[src/rtl/dm_arbiter_pkg.sv]
// Shared encodings and lane helpers for the data-memory arbiter.
// Wordmode, FSM state and owner encodings live here so every user agrees on them.
package dm_arbiter_pkg;

  localparam logic [2:0] WM_WD = 3'd0;
  localparam logic [2:0] WM_HS = 3'd1;
  localparam logic [2:0] WM_HU = 3'd2;
  localparam logic [2:0] WM_BS = 3'd3;
  localparam logic [2:0] WM_BU = 3'd4;

  typedef enum logic [1:0] {
    ST_IDLE = 2'd0,
    ST_ACC  = 2'd1,
    ST_DONE = 2'd2
  } state_e;

  typedef enum logic {
    OWN_CPU = 1'b0,
    OWN_DMA = 1'b1
  } owner_e;

  function automatic logic is_half(input logic [2:0] wm);
    return (wm == WM_HS) || (wm == WM_HU);
  endfunction

  function automatic logic is_byte(input logic [2:0] wm);
    return (wm == WM_BS) || (wm == WM_BU);
  endfunction

  // Unassigned encodings behave as word accesses.
  function automatic logic misaligned(input logic [2:0] wm, input logic [1:0] a);
    if (is_half(wm)) return a[0];
    if (is_byte(wm)) return 1'b0;
    return a != 2'b00;
  endfunction

  function automatic logic [3:0] byte_en(input logic [2:0] wm, input logic [1:0] a);
    if (is_half(wm)) return a[1] ? 4'b1100 : 4'b0011;
    if (is_byte(wm)) return 4'b0001 << a;
    return 4'b1111;
  endfunction

  function automatic logic [31:0] rep_wdata(input logic [2:0] wm, input logic [31:0] d);
    if (is_half(wm)) return {2{d[15:0]}};
    if (is_byte(wm)) return {4{d[7:0]}};
    return d;
  endfunction

endpackage

[src/rtl/dm_lane_ext.sv]
// Selects the addressed lane of a RAM word and zero/sign-extends it to 32 bits.
module dm_lane_ext
  import dm_arbiter_pkg::*;
(
  input  logic [2:0]  wordmode_i,
  input  logic [1:0]  addr_i,
  input  logic [31:0] raw_i,
  output logic [31:0] data_o
);

  logic [15:0] half;
  logic [7:0]  byte_l;

  always_comb begin
    half   = addr_i[1] ? raw_i[31:16] : raw_i[15:0];
    byte_l = raw_i[{addr_i, 3'b000} +: 8];
    case (wordmode_i)
      WM_HS:   data_o = {{16{half[15]}}, half};
      WM_HU:   data_o = {16'h0000, half};
      WM_BS:   data_o = {{24{byte_l[7]}}, byte_l};
      WM_BU:   data_o = {24'h000000, byte_l};
      default: data_o = raw_i;
    endcase
  end

endmodule

[src/rtl/dm_arbiter.sv]
// Round-robin arbiter between the MEM stage and a word-only DMA master in front of a
// single-port data RAM; sequences the access, shapes store lanes and extends load data.
module dm_arbiter
  import dm_arbiter_pkg::*;
#(
  parameter int unsigned WAIT_CYCLES = 2,
  parameter int unsigned ADDR_W      = 32
) (
  input  logic              clk_i,
  input  logic              rst_i,
  input  logic              cpu_req_i,
  input  logic              cpu_we_i,
  input  logic [ADDR_W-1:0] cpu_addr_i,
  input  logic [2:0]        cpu_wordmode_i,
  input  logic [31:0]       cpu_wdata_i,
  output logic [31:0]       cpu_rdata_o,
  output logic              cpu_done_o,
  output logic              cpu_stall_o,
  output logic              cpu_exc_o,
  input  logic              dma_req_i,
  input  logic              dma_we_i,
  input  logic [ADDR_W-1:0] dma_addr_i,
  input  logic [31:0]       dma_wdata_i,
  output logic [31:0]       dma_rdata_o,
  output logic              dma_done_o,
  output logic              mem_en_o,
  output logic [3:0]        mem_be_o,
  output logic [ADDR_W-1:0] mem_addr_o,
  output logic [31:0]       mem_wdata_o,
  input  logic [31:0]       mem_rdata_i
);

  localparam logic [3:0] LastCnt = 4'(WAIT_CYCLES - 1);

  state_e            state_q;
  owner_e            owner_q;
  owner_e            last_owner_q;
  logic              we_q;
  logic [ADDR_W-1:0] addr_q;
  logic [2:0]        wm_q;
  logic [3:0]        be_q;
  logic [31:0]       wdata_q;
  logic [3:0]        cnt_q;
  logic [31:0]       cpu_rdata_q;
  logic [31:0]       dma_rdata_q;

  logic        idle, acc, last_acc;
  logic        cpu_mis, cpu_pick, grant_cpu, grant_dma;
  logic [31:0] ext_data;

  // CPU is preferred unless it owned the previous access and the DMA is also waiting.
  always_comb begin
    idle      = (state_q == ST_IDLE);
    acc       = (state_q == ST_ACC);
    last_acc  = acc && (we_q || (cnt_q == LastCnt));
    cpu_mis   = misaligned(cpu_wordmode_i, cpu_addr_i[1:0]);
    cpu_pick  = cpu_req_i && (!dma_req_i || (last_owner_q == OWN_DMA));
    grant_cpu = idle && cpu_pick && !cpu_mis;
    grant_dma = idle && dma_req_i && !cpu_pick;
  end

  dm_lane_ext u_lane_ext (
    .wordmode_i (wm_q),
    .addr_i     (addr_q[1:0]),
    .raw_i      (mem_rdata_i),
    .data_o     (ext_data)
  );

  always_ff @(posedge clk_i or posedge rst_i) begin
    if (rst_i) begin
      state_q      <= ST_IDLE;
      owner_q      <= OWN_DMA;
      last_owner_q <= OWN_DMA;
      we_q         <= 1'b0;
      addr_q       <= '0;
      wm_q         <= WM_WD;
      be_q         <= 4'b0000;
      wdata_q      <= '0;
      cnt_q        <= 4'd0;
      cpu_rdata_q  <= '0;
      dma_rdata_q  <= '0;
    end else begin
      case (state_q)
        ST_IDLE: begin
          cnt_q <= 4'd0;
          if (grant_cpu) begin
            owner_q      <= OWN_CPU;
            last_owner_q <= OWN_CPU;
            we_q         <= cpu_we_i;
            addr_q       <= cpu_addr_i;
            wm_q         <= cpu_wordmode_i;
            be_q         <= byte_en(cpu_wordmode_i, cpu_addr_i[1:0]);
            wdata_q      <= rep_wdata(cpu_wordmode_i, cpu_wdata_i);
            state_q      <= ST_ACC;
          end else if (grant_dma) begin
            owner_q      <= OWN_DMA;
            last_owner_q <= OWN_DMA;
            we_q         <= dma_we_i;
            addr_q       <= dma_addr_i;
            wm_q         <= WM_WD;
            be_q         <= 4'b1111;
            wdata_q      <= dma_wdata_i;
            state_q      <= ST_ACC;
          end
        end
        ST_ACC: begin
          if (last_acc) begin
            state_q <= ST_DONE;
            if (!we_q) begin
              if (owner_q == OWN_CPU) cpu_rdata_q <= ext_data;
              else                    dma_rdata_q <= mem_rdata_i;
            end
          end else begin
            cnt_q <= cnt_q + 4'd1;
          end
        end
        ST_DONE: state_q <= ST_IDLE;
        default: state_q <= ST_IDLE;
      endcase
    end
  end

  // RAM strobes are decoded from state so a reset removes them within the same cycle.
  assign mem_en_o    = acc;
  assign mem_be_o    = (acc && we_q) ? be_q : 4'b0000;
  assign mem_addr_o  = acc ? {addr_q[ADDR_W-1:2], 2'b00} : '0;
  assign mem_wdata_o = (acc && we_q) ? wdata_q : '0;

  assign cpu_done_o  = (state_q == ST_DONE) && (owner_q == OWN_CPU);
  assign dma_done_o  = (state_q == ST_DONE) && (owner_q == OWN_DMA);
  assign cpu_rdata_o = cpu_rdata_q;
  assign dma_rdata_o = dma_rdata_q;

  assign cpu_exc_o   = !rst_i && idle && cpu_pick && cpu_mis;
  assign cpu_stall_o = !rst_i && cpu_req_i && !cpu_done_o && !cpu_exc_o;

endmodule

[config.mk]
export PLATFORM = ihp-sg13g2
export DESIGN_NAME = dm_arbiter
export DESIGN_NICKNAME = d
export VERILOG_FILES = /design/src/rtl/dm_arbiter_pkg.sv /design/src/rtl/dm_lane_ext.sv /design/src/rtl/dm_arbiter.sv
export SDC_FILE = /design/constraint.sdc
export NUM_CORES = 1
export LEC_CHECK = 0
export ABC_AREA = 1
export BUFFER_PORTS_ARGS = -buffer_cell sg13g2_buf_2
export CAP_MARGIN = 20
export CORE_MARGIN = 20
export CORE_UTILIZATION = 23
export CTS_BUF_LIST = sg13g2_buf_2 sg13g2_buf_4 sg13g2_buf_8
export CTS_CLUSTER_SIZE = 4
export DETAILED_ROUTE_END_ITERATION = 10
export PLACE_DENSITY = 0.54
export SLEW_MARGIN = 40
export SYNTH_ARGS = -nofsm -noshare
export SYNTH_HDL_FRONTEND = slang
export SYNTH_SLANG_ARGS = --single-unit
[constraint.sdc]
create_clock -name clk_i -period 4.1 [get_ports clk_i]
set_clock_uncertainty 0.15 [all_clocks]
set_input_delay 0.82 -clock clk_i [delete_from_list [all_inputs] [get_ports clk_i]]
set_output_delay 0.82 -clock clk_i [all_outputs]
set_load 0.02 [all_outputs]
==> impl_results.html, run 1 <==
<table>
<tr><th>Metric</th><th>Value</th></tr>
<tr><th colspan="2">Global routing</th></tr>
<tr><td>First-pass GRT wire length</td><td>63.1 mm</td></tr>
<tr><td>Initial antenna violation count</td><td>0</td></tr>
<tr><td>Pin count of the biggest net entering global routing</td><td>17</td></tr>
<tr><td>Total global-route track usage</td><td>6.79%</td></tr>
<tr><td>Overflow after GRT</td><td>0</td></tr>
<tr><td>Vias in the first global route</td><td>slightly above 8,000</td></tr>
<tr><th colspan="2">STA</th></tr>
<tr><td>Slew at the pin with the worst max-slew slack</td><td>slightly below 0.6 ns</td></tr>
<tr><td>Final worst-path cycle share</td><td>63.7%</td></tr>
<tr><td>RSZ-0062 raised after global routing</td><td>false</td></tr>
<tr><td>Final setup TNS</td><td>0 ns</td></tr>
<tr><td>Slew Limit Fails</td><td>0</td></tr>
<tr><td>Fmax</td><td>0.383 GHz</td></tr>
<tr><td>Setup violators final</td><td>0</td></tr>
<tr><td>Shortest clock period the worst path allows after layout</td><td>between 2 and 3 ns</td></tr>
<tr><td>Final hold violations</td><td>0</td></tr>
<tr><td>Remaining max-slew budget at the tightest pin</td><td>76.2%</td></tr>
<tr><td>Number of max-fanout violations in the final report</td><td>1</td></tr>
<tr><th colspan="2">Floorplanning</th></tr>
<tr><td>Initial cell density of the core</td><td>roughly a quarter</td></tr>
<tr><td>Area of the die</td><td>just over 80,000 µm²</td></tr>
<tr><td>Placeable core region</td><td>between 50,000 and 60,000 µm²</td></tr>
<tr><td>Boundary pin count</td><td>~310</td></tr>
<tr><td>Die boundary height</td><td>between 200 and 300 µm</td></tr>
<tr><td>Number of rows in the core area</td><td>64</td></tr>
<tr><td>Tapcell count</td><td>0</td></tr>
<tr><td>Floorplan die width</td><td>between 200 and 300 µm</td></tr>
<tr><th colspan="2">Synthesis</th></tr>
<tr><td>Area share of the largest cell type after synthesis</td><td>roughly half</td></tr>
<tr><td>Number of different library cells in the post-synthesis netlist</td><td>28</td></tr>
<tr><td>Mean area per synthesized cell</td><td>~15 µm²</td></tr>
<tr><td>Share of the yosys chip area belonging to registers</td><td>about half</td></tr>
<tr><td>Top cells by area, synth</td><td>dfrbpq_1 (49%), nand2_1 (11%), nor2b_1 (7.9%)</td></tr>
<tr><td>Count leader, synth</td><td>nand2_1</td></tr>
<tr><td>Synthesis warning total</td><td>1</td></tr>
<tr><td>Most used flip-flop cell after synthesis</td><td>dfrbpq_1</td></tr>
<tr><td>Area of the mapped netlist</td><td>approximately 14,000 µm²</td></tr>
<tr><td>Cell count after synthesis</td><td>approximately 970</td></tr>
<tr><td>Yosys top cell by area</td><td>dfrbpq_1</td></tr>
<tr><td>Top cells by count, synth</td><td>nand2_1 (220), dfrbpq_1 (143), nor2b_1 (124)</td></tr>
<tr><td>Yosys reg bits</td><td>between 100 and 150</td></tr>
<tr><th colspan="2">Clock tree</th></tr>
<tr><td>Clock Path Buffers</td><td>3</td></tr>
<tr><td>Post-cts gate resize count</td><td>0</td></tr>
<tr><td>Number of buffers created by CTS</td><td>49</td></tr>
<tr><td>Worst-skew pair later-pin latency</td><td>about 0.30 ns</td></tr>
<tr><td>Root buffer selected by CTS</td><td>buf_8</td></tr>
<tr><td>Number of levels the H-tree was split into</td><td>5</td></tr>
<tr><td>Clock Sinks</td><td>around 140</td></tr>
<tr><td>Number of post-CTS setup repair buffers</td><td>0</td></tr>
<tr><td>Clock input transition at the sequential cells of the worst setup and hold paths</td><td>around 0.03 ns</td></tr>
<tr><td>TritonCTS clock tree</td><td>built</td></tr>
<tr><td>Number of buffers added to fix hold violations after cts</td><td>0</td></tr>
<tr><th colspan="2">Run status</th></tr>
<tr><td>Run status</td><td>complete, but fails checks</td></tr>
<tr><td>Violations in the final reports</td><td>max-fanout violations</td></tr>
<tr><th colspan="2">Placed design</th></tr>
<tr><td>Number of placed cells counting well taps</td><td>1,317</td></tr>
<tr><td>Final weighted congestion of routability-driven global placement</td><td>0.625</td></tr>
<tr><td>Dpl hpwl</td><td>36.5 mm</td></tr>
<tr><td>Buffers on Ports</td><td>around 300</td></tr>
<tr><th colspan="2">Pwr</th></tr>
<tr><td>Worst vdd ir</td><td>between 4000 and 5000 µV</td></tr>
<tr><td>Leakage power figure</td><td>approximately 2700 nW</td></tr>
<tr><td>Total power per unit cell area</td><td>between 300 and 400 nW/µm²</td></tr>
<tr><th colspan="2">Layout</th></tr>
<tr><td>Fin cells</td><td>1,381</td></tr>
<tr><td>Layout cell share with drive strength beyond 1</td><td>28.1%</td></tr>
<tr><td>Multi-input gate area in the final layout</td><td>6090 µm²</td></tr>
<tr><td>Antenna fix cells</td><td>0</td></tr>
<tr><td>Register area</td><td>approximately 7000 µm²</td></tr>
<tr><td>FILL cells</td><td>around 4,100</td></tr>
<tr><td>Count of nets after finishing</td><td>1,537</td></tr>
<tr><td>Synthesis-to-layout area growth</td><td>28.4%</td></tr>
<tr><th colspan="2">Detailed routing</th></tr>
<tr><td>Routed vias</td><td>7,533</td></tr>
<tr><td>Detail-routed via count per cell</td><td>around 5.5</td></tr>
<tr><td>Total wire length after detailed routing</td><td>approximately 44 mm</td></tr>
<tr><td>Number of iterations in the first detailed-routing pass</td><td>4</td></tr>
<tr><td>Post-detailed-route DRC marker count</td><td>0</td></tr>
<tr><td>Average routed wire per standard cell</td><td>around 32 µm</td></tr>
<tr><td>Detail Route Antenna Nets</td><td>0</td></tr>
<tr><td>DRC marker count from the first detailed-route iteration</td><td>around 280</td></tr>
<tr><th colspan="2">Worst setup path</th></tr>
<tr><td>Required time of the critical path</td><td>3.13 ns</td></tr>
<tr><td>Worst-path fanout max</td><td>8</td></tr>
<tr><td>Worst Setup Path Type</td><td>register to output pin</td></tr>
<tr><td>Arrival time at the worst endpoint</td><td>between 1.5 and 2 ns</td></tr>
<tr><td>Type of element launching the critical path</td><td>register</td></tr>
<tr><td>CP Capture Type</td><td>output pin</td></tr>
<tr><th colspan="2">Job</th></tr>
<tr><td>Max-cap check violation count</td><td>0</td></tr>
<tr><th colspan="2">Hold path</th></tr>
<tr><td>Worst hold-check path type</td><td>register to register</td></tr>
</table>
cell usage in the layout (no fill, tap or decap), types with 32 or more instances in the layout:
cell type	count
buf_8	49
nor2b_1	124
buf_2	304
o21ai_1	32
dfrbpq_1	143
nor2_1	110
a21oi_1	89
inv_1	76
nor3_1	38
nand2_1	220
buf_1	94
per-stage QoR:
stage	hold WS (ns)	area, µm²	setup WS, ns	utilization (%)	power, mW
2_1_floorplan	0.113	14200	0.828	-	4.34
3_3_place_gp	0.126	16900	1.43	28.3	5.10
3_5_place_dp	0.130	16900	1.37	28.3	5.12
4_1_cts	0.139	18200	1.43	30.3	6.50
5_1_grt	0.146	18200	1.30	30.3	6.81
6_report	0.133	18200	1.49	30.3	6.44
power breakdown:
group	total [mW]	switching (mW)	internal [mW]
Clock	1.36	0.473	0.885
Sequential	3.01	0.227	2.78
Combinational	2.07	1.24	0.828
Total	6.44	1.94	4.50
critical path, cell delays in order, from the launching register on:
cell	delay, ns
dfrbpq_1	0.20
inv_2	0.04
nor2_2	0.14
inv_1	0.15
nor2_1	0.09
inv_2	0.10
buf_1	0.18
buf_1	0.18
nor2b_1	0.13
buf_2	0.14
path summary, 6_finish.rpt:
| check | startpoint | end | slack (ns) | depth (start not counted) |
|---|---|---|---|---|
| setup / recovery | state_q[0]$_DFFE_PP0P_ | mem_wdata_o[16] | 1.49 | 9 |
| hold / removal | wdata_q[14]$_DFFE_PP0P_ | wdata_q[14]$_DFFE_PP0P_ | 0.13 | 2 |
| setup reg to reg | state_q[1]$_DFFE_PP0P_ | addr_q[6]$_DFFE_PP0P_ | 2.02 | 11 |
| hold reg to reg | wdata_q[14]$_DFFE_PP0P_ | wdata_q[14]$_DFFE_PP0P_ | 0.13 | 2 |
| max in group asynchronous | rst_i | be_q[3]$_DFFE_PP0P_ | 2.08 | 6 |
| min in group asynchronous | rst_i | dma_rdata_o[8]$_DFFE_PP0P_ | 0.69 | 2 |
routing by layer:
metal   vias up  wire [µm]  track usage, %
Metal1     3990          -               -
Metal2     3489      20700            14.9
Metal3       54      22400            12.4
Metal4        0        430          0.0769
Metal5        -          0               0
layout make-up:
cell class	count	share of cell area [%]
sequential	143	38.5
timing repair buffer	398	18.9
clock inverter	15	0.449
clock buffer	49	6.36
multi-input combinational	705	33.5
tie	2	0.0798
inverter	69	2.19
state kept, by name, summed over array words and instances, names as in the netlist:
register,count
cnt_q,4
last_owner_q,1
cpu_rdata_o,32
wdata_q,32
we_q,1
dma_rdata_o,32
wm_q,3
addr_q,32
state_q,2
be_q,4
kinds of logic after synthesis:
family	Yosys count	synth area share, %
AOI/OAI and AO/OA	135	8.93
and+or+nand+nor	549	31.3
muxes	21	2.69
DFF	143	49.5
buffers and inverters	123	7.52
other	1	0.0512
No activity file was read; power rests on OpenSTA's default activity.
==> run 2: changes to the inputs <==
ABC_AREA = 0   (was 1)
clock period = 2.35 ns   (was 4.1 ns; I/O delays follow)
==> run 2 against run 1 <==
  * The run still ends with max-fanout violations unresolved
  * Cell area rose by 0.88%
  * First-iteration DRC count is 11% higher
  * Non-clock buffer count grew 23
  * Sequential share of layout area is 0.34 points lower
  * Clock power up 75%
  * Combinational power up 88%
  * Synthesized cell count decreased by 11%
  * Hold slack better by 0.0010 ns
==> impl_results.html, run 2 <==
<table>
<tr><th>Metric</th><th>Value</th></tr>
<tr><th colspan="2">Synthesis</th></tr>
<tr><td>Cell count after synthesis</td><td>864 (-11%)</td></tr>
<tr><td>Share of the yosys chip area belonging to registers</td><td>49.6% (+0.16 points)</td></tr>
<tr><td>Mean area per synthesized cell</td><td>16.3 µm² (+12%)</td></tr>
<tr><td>Top cells by count, synth</td><td>dfrbpq_1 (143), o21ai_1 (122), inv_1 (97)</td></tr>
<tr><td>Yosys reg bits</td><td>143 (unchanged)</td></tr>
<tr><td>Area share of the largest cell type after synthesis</td><td>49.6% (+0.16 points)</td></tr>
<tr><td>Number of different library cells in the post-synthesis netlist</td><td>32 (+14%)</td></tr>
<tr><td>Area of the mapped netlist</td><td>14,100 µm² (-0.31%)</td></tr>
<tr><td>Count leader, synth</td><td>dfrbpq_1</td></tr>
<tr><td>Synthesis warning total</td><td>1 (unchanged)</td></tr>
<tr><td>Most used flip-flop cell after synthesis</td><td>dfrbpq_1</td></tr>
<tr><td>Top cells by area, synth</td><td>dfrbpq_1 (50%), mux2_1 (12%), o21ai_1 (7.8%)</td></tr>
<tr><td>Yosys top cell by area</td><td>dfrbpq_1</td></tr>
<tr><th colspan="2">Run status</th></tr>
<tr><td>Run status</td><td>complete, but fails checks</td></tr>
<tr><td>Violations in the final reports</td><td>max-fanout violations</td></tr>
<tr><th colspan="2">Floorplanning</th></tr>
<tr><td>Placeable core region</td><td>59,800 µm² (-0.19%)</td></tr>
<tr><td>Floorplan die width</td><td>288 µm (-0.13%)</td></tr>
<tr><td>Initial cell density of the core</td><td>23.6% (-0.027 points)</td></tr>
<tr><td>Boundary pin count</td><td>306 (unchanged)</td></tr>
<tr><td>Number of rows in the core area</td><td>64 (unchanged)</td></tr>
<tr><td>Area of the die</td><td>82,800 µm² (-0.26%)</td></tr>
<tr><td>Tapcell count</td><td>0 (unchanged)</td></tr>
<tr><td>Die boundary height</td><td>288 µm (-0.13%)</td></tr>
<tr><th colspan="2">Detailed routing</th></tr>
<tr><td>Number of iterations in the first detailed-routing pass</td><td>4 (unchanged)</td></tr>
<tr><td>Total wire length after detailed routing</td><td>44.4 mm (+1.9%)</td></tr>
<tr><td>Wire length the detailed router placed on Metal2</td><td>20.6 mm (-0.83%)</td></tr>
<tr><td>Average routed wire per standard cell</td><td>34.8 µm (+10%)</td></tr>
<tr><td>Detail-routed via count per cell</td><td>5.87 (+7.5%)</td></tr>
<tr><td>Detail Route Antenna Nets</td><td>0 (unchanged)</td></tr>
<tr><td>Topmost layer with routed signal wires</td><td>Metal4</td></tr>
<tr><td>Routed vias</td><td>7,485 (-0.64%)</td></tr>
<tr><td>Post-detailed-route DRC marker count</td><td>0 (unchanged)</td></tr>
<tr><td>Metal3 wire len</td><td>23.2 mm (+3.9%)</td></tr>
<tr><td>DRC marker count from the first detailed-route iteration</td><td>314 (+11%)</td></tr>
<tr><td>Metal4 Routed Length</td><td>588 µm (+37%)</td></tr>
<tr><th colspan="2">STA</th></tr>
<tr><td>Remaining max-slew budget at the tightest pin</td><td>87.0% (+11 points)</td></tr>
<tr><td>Fmax</td><td>around 0.48 GHz</td></tr>
<tr><td>Slew at the pin with the worst max-slew slack</td><td>0.327 ns (-0.270 ns)</td></tr>
<tr><td>Setup violators final</td><td>0 (unchanged)</td></tr>
<tr><td>Worst-case setup margin in the final layout</td><td>0.251 ns (-1.24 ns)</td></tr>
<tr><td>RSZ-0062 raised after global routing</td><td>false</td></tr>
<tr><td>Number of max-fanout violations in the final report</td><td>1 (unchanged)</td></tr>
<tr><td>Final setup TNS</td><td>0 ns (unchanged)</td></tr>
<tr><td>Final worst-path cycle share</td><td>89.3%</td></tr>
<tr><td>Shortest clock period the worst path allows after layout</td><td>around 2.1 ns</td></tr>
<tr><td>Final hold violations</td><td>0 (unchanged)</td></tr>
<tr><td>Slew Limit Fails</td><td>0 (unchanged)</td></tr>
<tr><th colspan="2">Global routing</th></tr>
<tr><td>Overflow after GRT</td><td>0 (unchanged)</td></tr>
<tr><td>Pin count of the biggest net entering global routing</td><td>17 (unchanged)</td></tr>
<tr><td>Total global-route track usage</td><td>6.92% (+0.14 points)</td></tr>
<tr><td>Vias in the first global route</td><td>8,111 (-1.5%)</td></tr>
<tr><td>Initial antenna violation count</td><td>0 (unchanged)</td></tr>
<tr><td>First-pass GRT wire length</td><td>63.2 mm (+0.17%)</td></tr>
<tr><th colspan="2">Placed design</th></tr>
<tr><td>Dpl hpwl</td><td>36.9 mm (+1.1%)</td></tr>
<tr><td>Placement Setup Slack</td><td>0.393 ns (-0.974 ns)</td></tr>
<tr><td>Number of placed cells counting well taps</td><td>1,212 (-8.0%)</td></tr>
<tr><td>Buffers on Ports</td><td>303 (unchanged)</td></tr>
<tr><td>Final weighted congestion of routability-driven global placement</td><td>0.601 (-3.9%)</td></tr>
<tr><th colspan="2">Layout</th></tr>
<tr><td>Synthesis-to-layout area growth</td><td>29.9%</td></tr>
<tr><td>Count of nets after finishing</td><td>1,432 (-6.8%)</td></tr>
<tr><td>Antenna fix cells</td><td>0 (unchanged)</td></tr>
<tr><td>Layout cell share with drive strength beyond 1</td><td>28.4% (+0.35 points)</td></tr>
<tr><td>FILL cells</td><td>4,044 (-2.0%)</td></tr>
<tr><td>Leading cell type in the layout, fill and taps excluded</td><td>buf_2</td></tr>
<tr><td>Most used cells in the layout excluding fill and tap cells</td><td>buf_2 (308), dfrbpq_1 (143), o21ai_1 (122), buf_1 (113), inv_1 (111)</td></tr>
<tr><td>Fin cells</td><td>1,276 (-7.6%)</td></tr>
<tr><th colspan="2">Clock tree</th></tr>
<tr><td>Clock Path Buffers</td><td>3 (unchanged)</td></tr>
<tr><td>Worst-skew pair later-pin latency</td><td>0.30 ns (about the same)</td></tr>
<tr><td>Number of buffers added to fix hold violations after cts</td><td>0 (unchanged)</td></tr>
<tr><td>Number of post-CTS setup repair buffers</td><td>0 (unchanged)</td></tr>
<tr><td>Number of buffers created by CTS</td><td>49 (unchanged)</td></tr>
<tr><td>Clock Sinks</td><td>143 (unchanged)</td></tr>
<tr><td>Root buffer selected by CTS</td><td>buf_8</td></tr>
<tr><td>Clock input transition at the sequential cells of the worst setup and hold paths</td><td>0.03 ns (about the same)</td></tr>
<tr><td>Number of levels the H-tree was split into</td><td>5 (unchanged)</td></tr>
<tr><td>TritonCTS clock tree</td><td>built</td></tr>
<tr><th colspan="2">Job</th></tr>
<tr><td>Max-cap check violation count</td><td>0 (unchanged)</td></tr>
<tr><th colspan="2">Worst setup path</th></tr>
<tr><td>Type of element launching the critical path</td><td>register</td></tr>
<tr><td>Arrival time at the worst endpoint</td><td>1.48 ns (-0.16 ns)</td></tr>
<tr><td>Worst reg-to-reg setup slack</td><td>0.48 ns (-1.54 ns)</td></tr>
<tr><td>Worst-path fanout max</td><td>8 (unchanged)</td></tr>
<tr><td>R2R cell count</td><td>7 (-4)</td></tr>
<tr><td>Timing startpoint of the critical path</td><td>state_q[0]$_DFFE_PP0P_</td></tr>
<tr><td>Worst Setup Path Type</td><td>register to output pin</td></tr>
<tr><td>Start of the worst register-to-register path</td><td>state_q[0]$_DFFE_PP0P_</td></tr>
<tr><td>Capturing element of the worst setup path</td><td>mem_addr_o[3]</td></tr>
<tr><td>Required time of the critical path</td><td>1.73 ns (-1.40 ns)</td></tr>
<tr><td>Worst r2r dst</td><td>cpu_rdata_o[23]$_DFFE_PP0P_</td></tr>
<tr><td>CP Capture Type</td><td>output pin</td></tr>
<tr><th colspan="2">Pwr</th></tr>
<tr><td>Worst vdd ir</td><td>6080 µV (+39%)</td></tr>
<tr><td>Leakage power figure</td><td>2690 nW (about the same)</td></tr>
<tr><td>Total power per unit cell area</td><td>632 nW/µm² (+78%)</td></tr>
<tr><th colspan="2">Hold path</th></tr>
<tr><td>Worst hold-check path type</td><td>register to register</td></tr>
</table>
run 2: cell count changes after synthesis, sizes merged, moves of 8 or more:
cell   previous run  this run
o21ai            32       122
a21oi            93        26
mux2             21        90
nor2b           124        16
buf              54        74
a21o              0         8
and2              2        26
a22oi            10        88
inv              69        98
nor3             39        18
nor2            115        49
nand2           237        53
run 2: worst max-delay path, cell delays in order, from the launching register on:
cell	delay (ns)
dfrbpq_1	0.23
nand2b_2	0.22
buf_1	0.19
buf_1	0.16
buf_1	0.17
nor2_1	0.08
buf_2	0.12
run 2: kinds of logic after synthesis:
group / after synthesis / share of synthesized area [%]
AOI/OAI and AO/OA: 249 / 17.5
and+or+nand+nor: 205 / 12.2
buffers and inverters: 172 / 8.46
DFF: 143 / 49.6
muxes: 91 / 11.8
xor gates and xnor gates: 3 / 0.308
other: 1 / 0.0514
run 2: how the worst min path moves through the flow:
stage	startpoint	end	slack, ns	depth (start not counted)
2_1_floorplan	addr_q[2]$_DFFE_PP0P_	addr_q[2]$_DFFE_PP0P_	0.13	2
3_3_place_gp	dma_rdata_o[10]$_DFFE_PP0P_	dma_rdata_o[10]$_DFFE_PP0P_	0.13	2
3_5_place_dp	dma_rdata_o[15]$_DFFE_PP0P_	dma_rdata_o[15]$_DFFE_PP0P_	0.13	2
4_1_cts	dma_rdata_o[9]$_DFFE_PP0P_	dma_rdata_o[9]$_DFFE_PP0P_	0.14	2
5_1_grt	dma_rdata_o[9]$_DFFE_PP0P_	dma_rdata_o[9]$_DFFE_PP0P_	0.15	2
6_report	dma_rdata_o[9]$_DFFE_PP0P_	dma_rdata_o[9]$_DFFE_PP0P_	0.13	2
run 2: cell type report:
type | count | area, µm² | share of cell area (%)
sequential | 143 | 7010 | 38.2
multi-input combinational | 548 | 5920 | 32.3
timing repair buffer | 421 | 3610 | 19.7
clock buffer | 49 | 1160 | 6.30
inverter | 98 | 552 | 3.01
clock inverter | 15 | 81.6 | 0.445
tie | 2 | 14.5 | 0.0791
run 2: timing repair:
item	CTS	global route
resized for setup	0	1
endpoints found under the setup margin	0	8
hold endpoints to repair	0	0
run 2: through the flow:
step	hold slack (ns)	power, mW	instance area, µm²	utilization, %
after detailed placement	0.130	9.25	17100	28.6
after CTS	0.138	11.7	18300	30.7
after global placement	0.126	9.22	17100	28.6
after global routing	0.154	12.2	18300	30.7
after floorplan	0.130	7.67	14100	-
final	0.134	11.6	18300	30.7
run 2: metal layers:
layer / track usage (%) / vias up
Metal1: - / 3888
Metal2: 14.9 / 3498
Metal3: 12.9 / 99
Metal4: 0 / 0
Metal5: 0 / -
run 2: report_power, final:
| group | switching [mW] | internal, mW |
|---|---|---|
| clock | 0.834 | 1.54 |
| combinational | 2.29 | 1.61 |
| sequential | 0.416 | 4.90 |
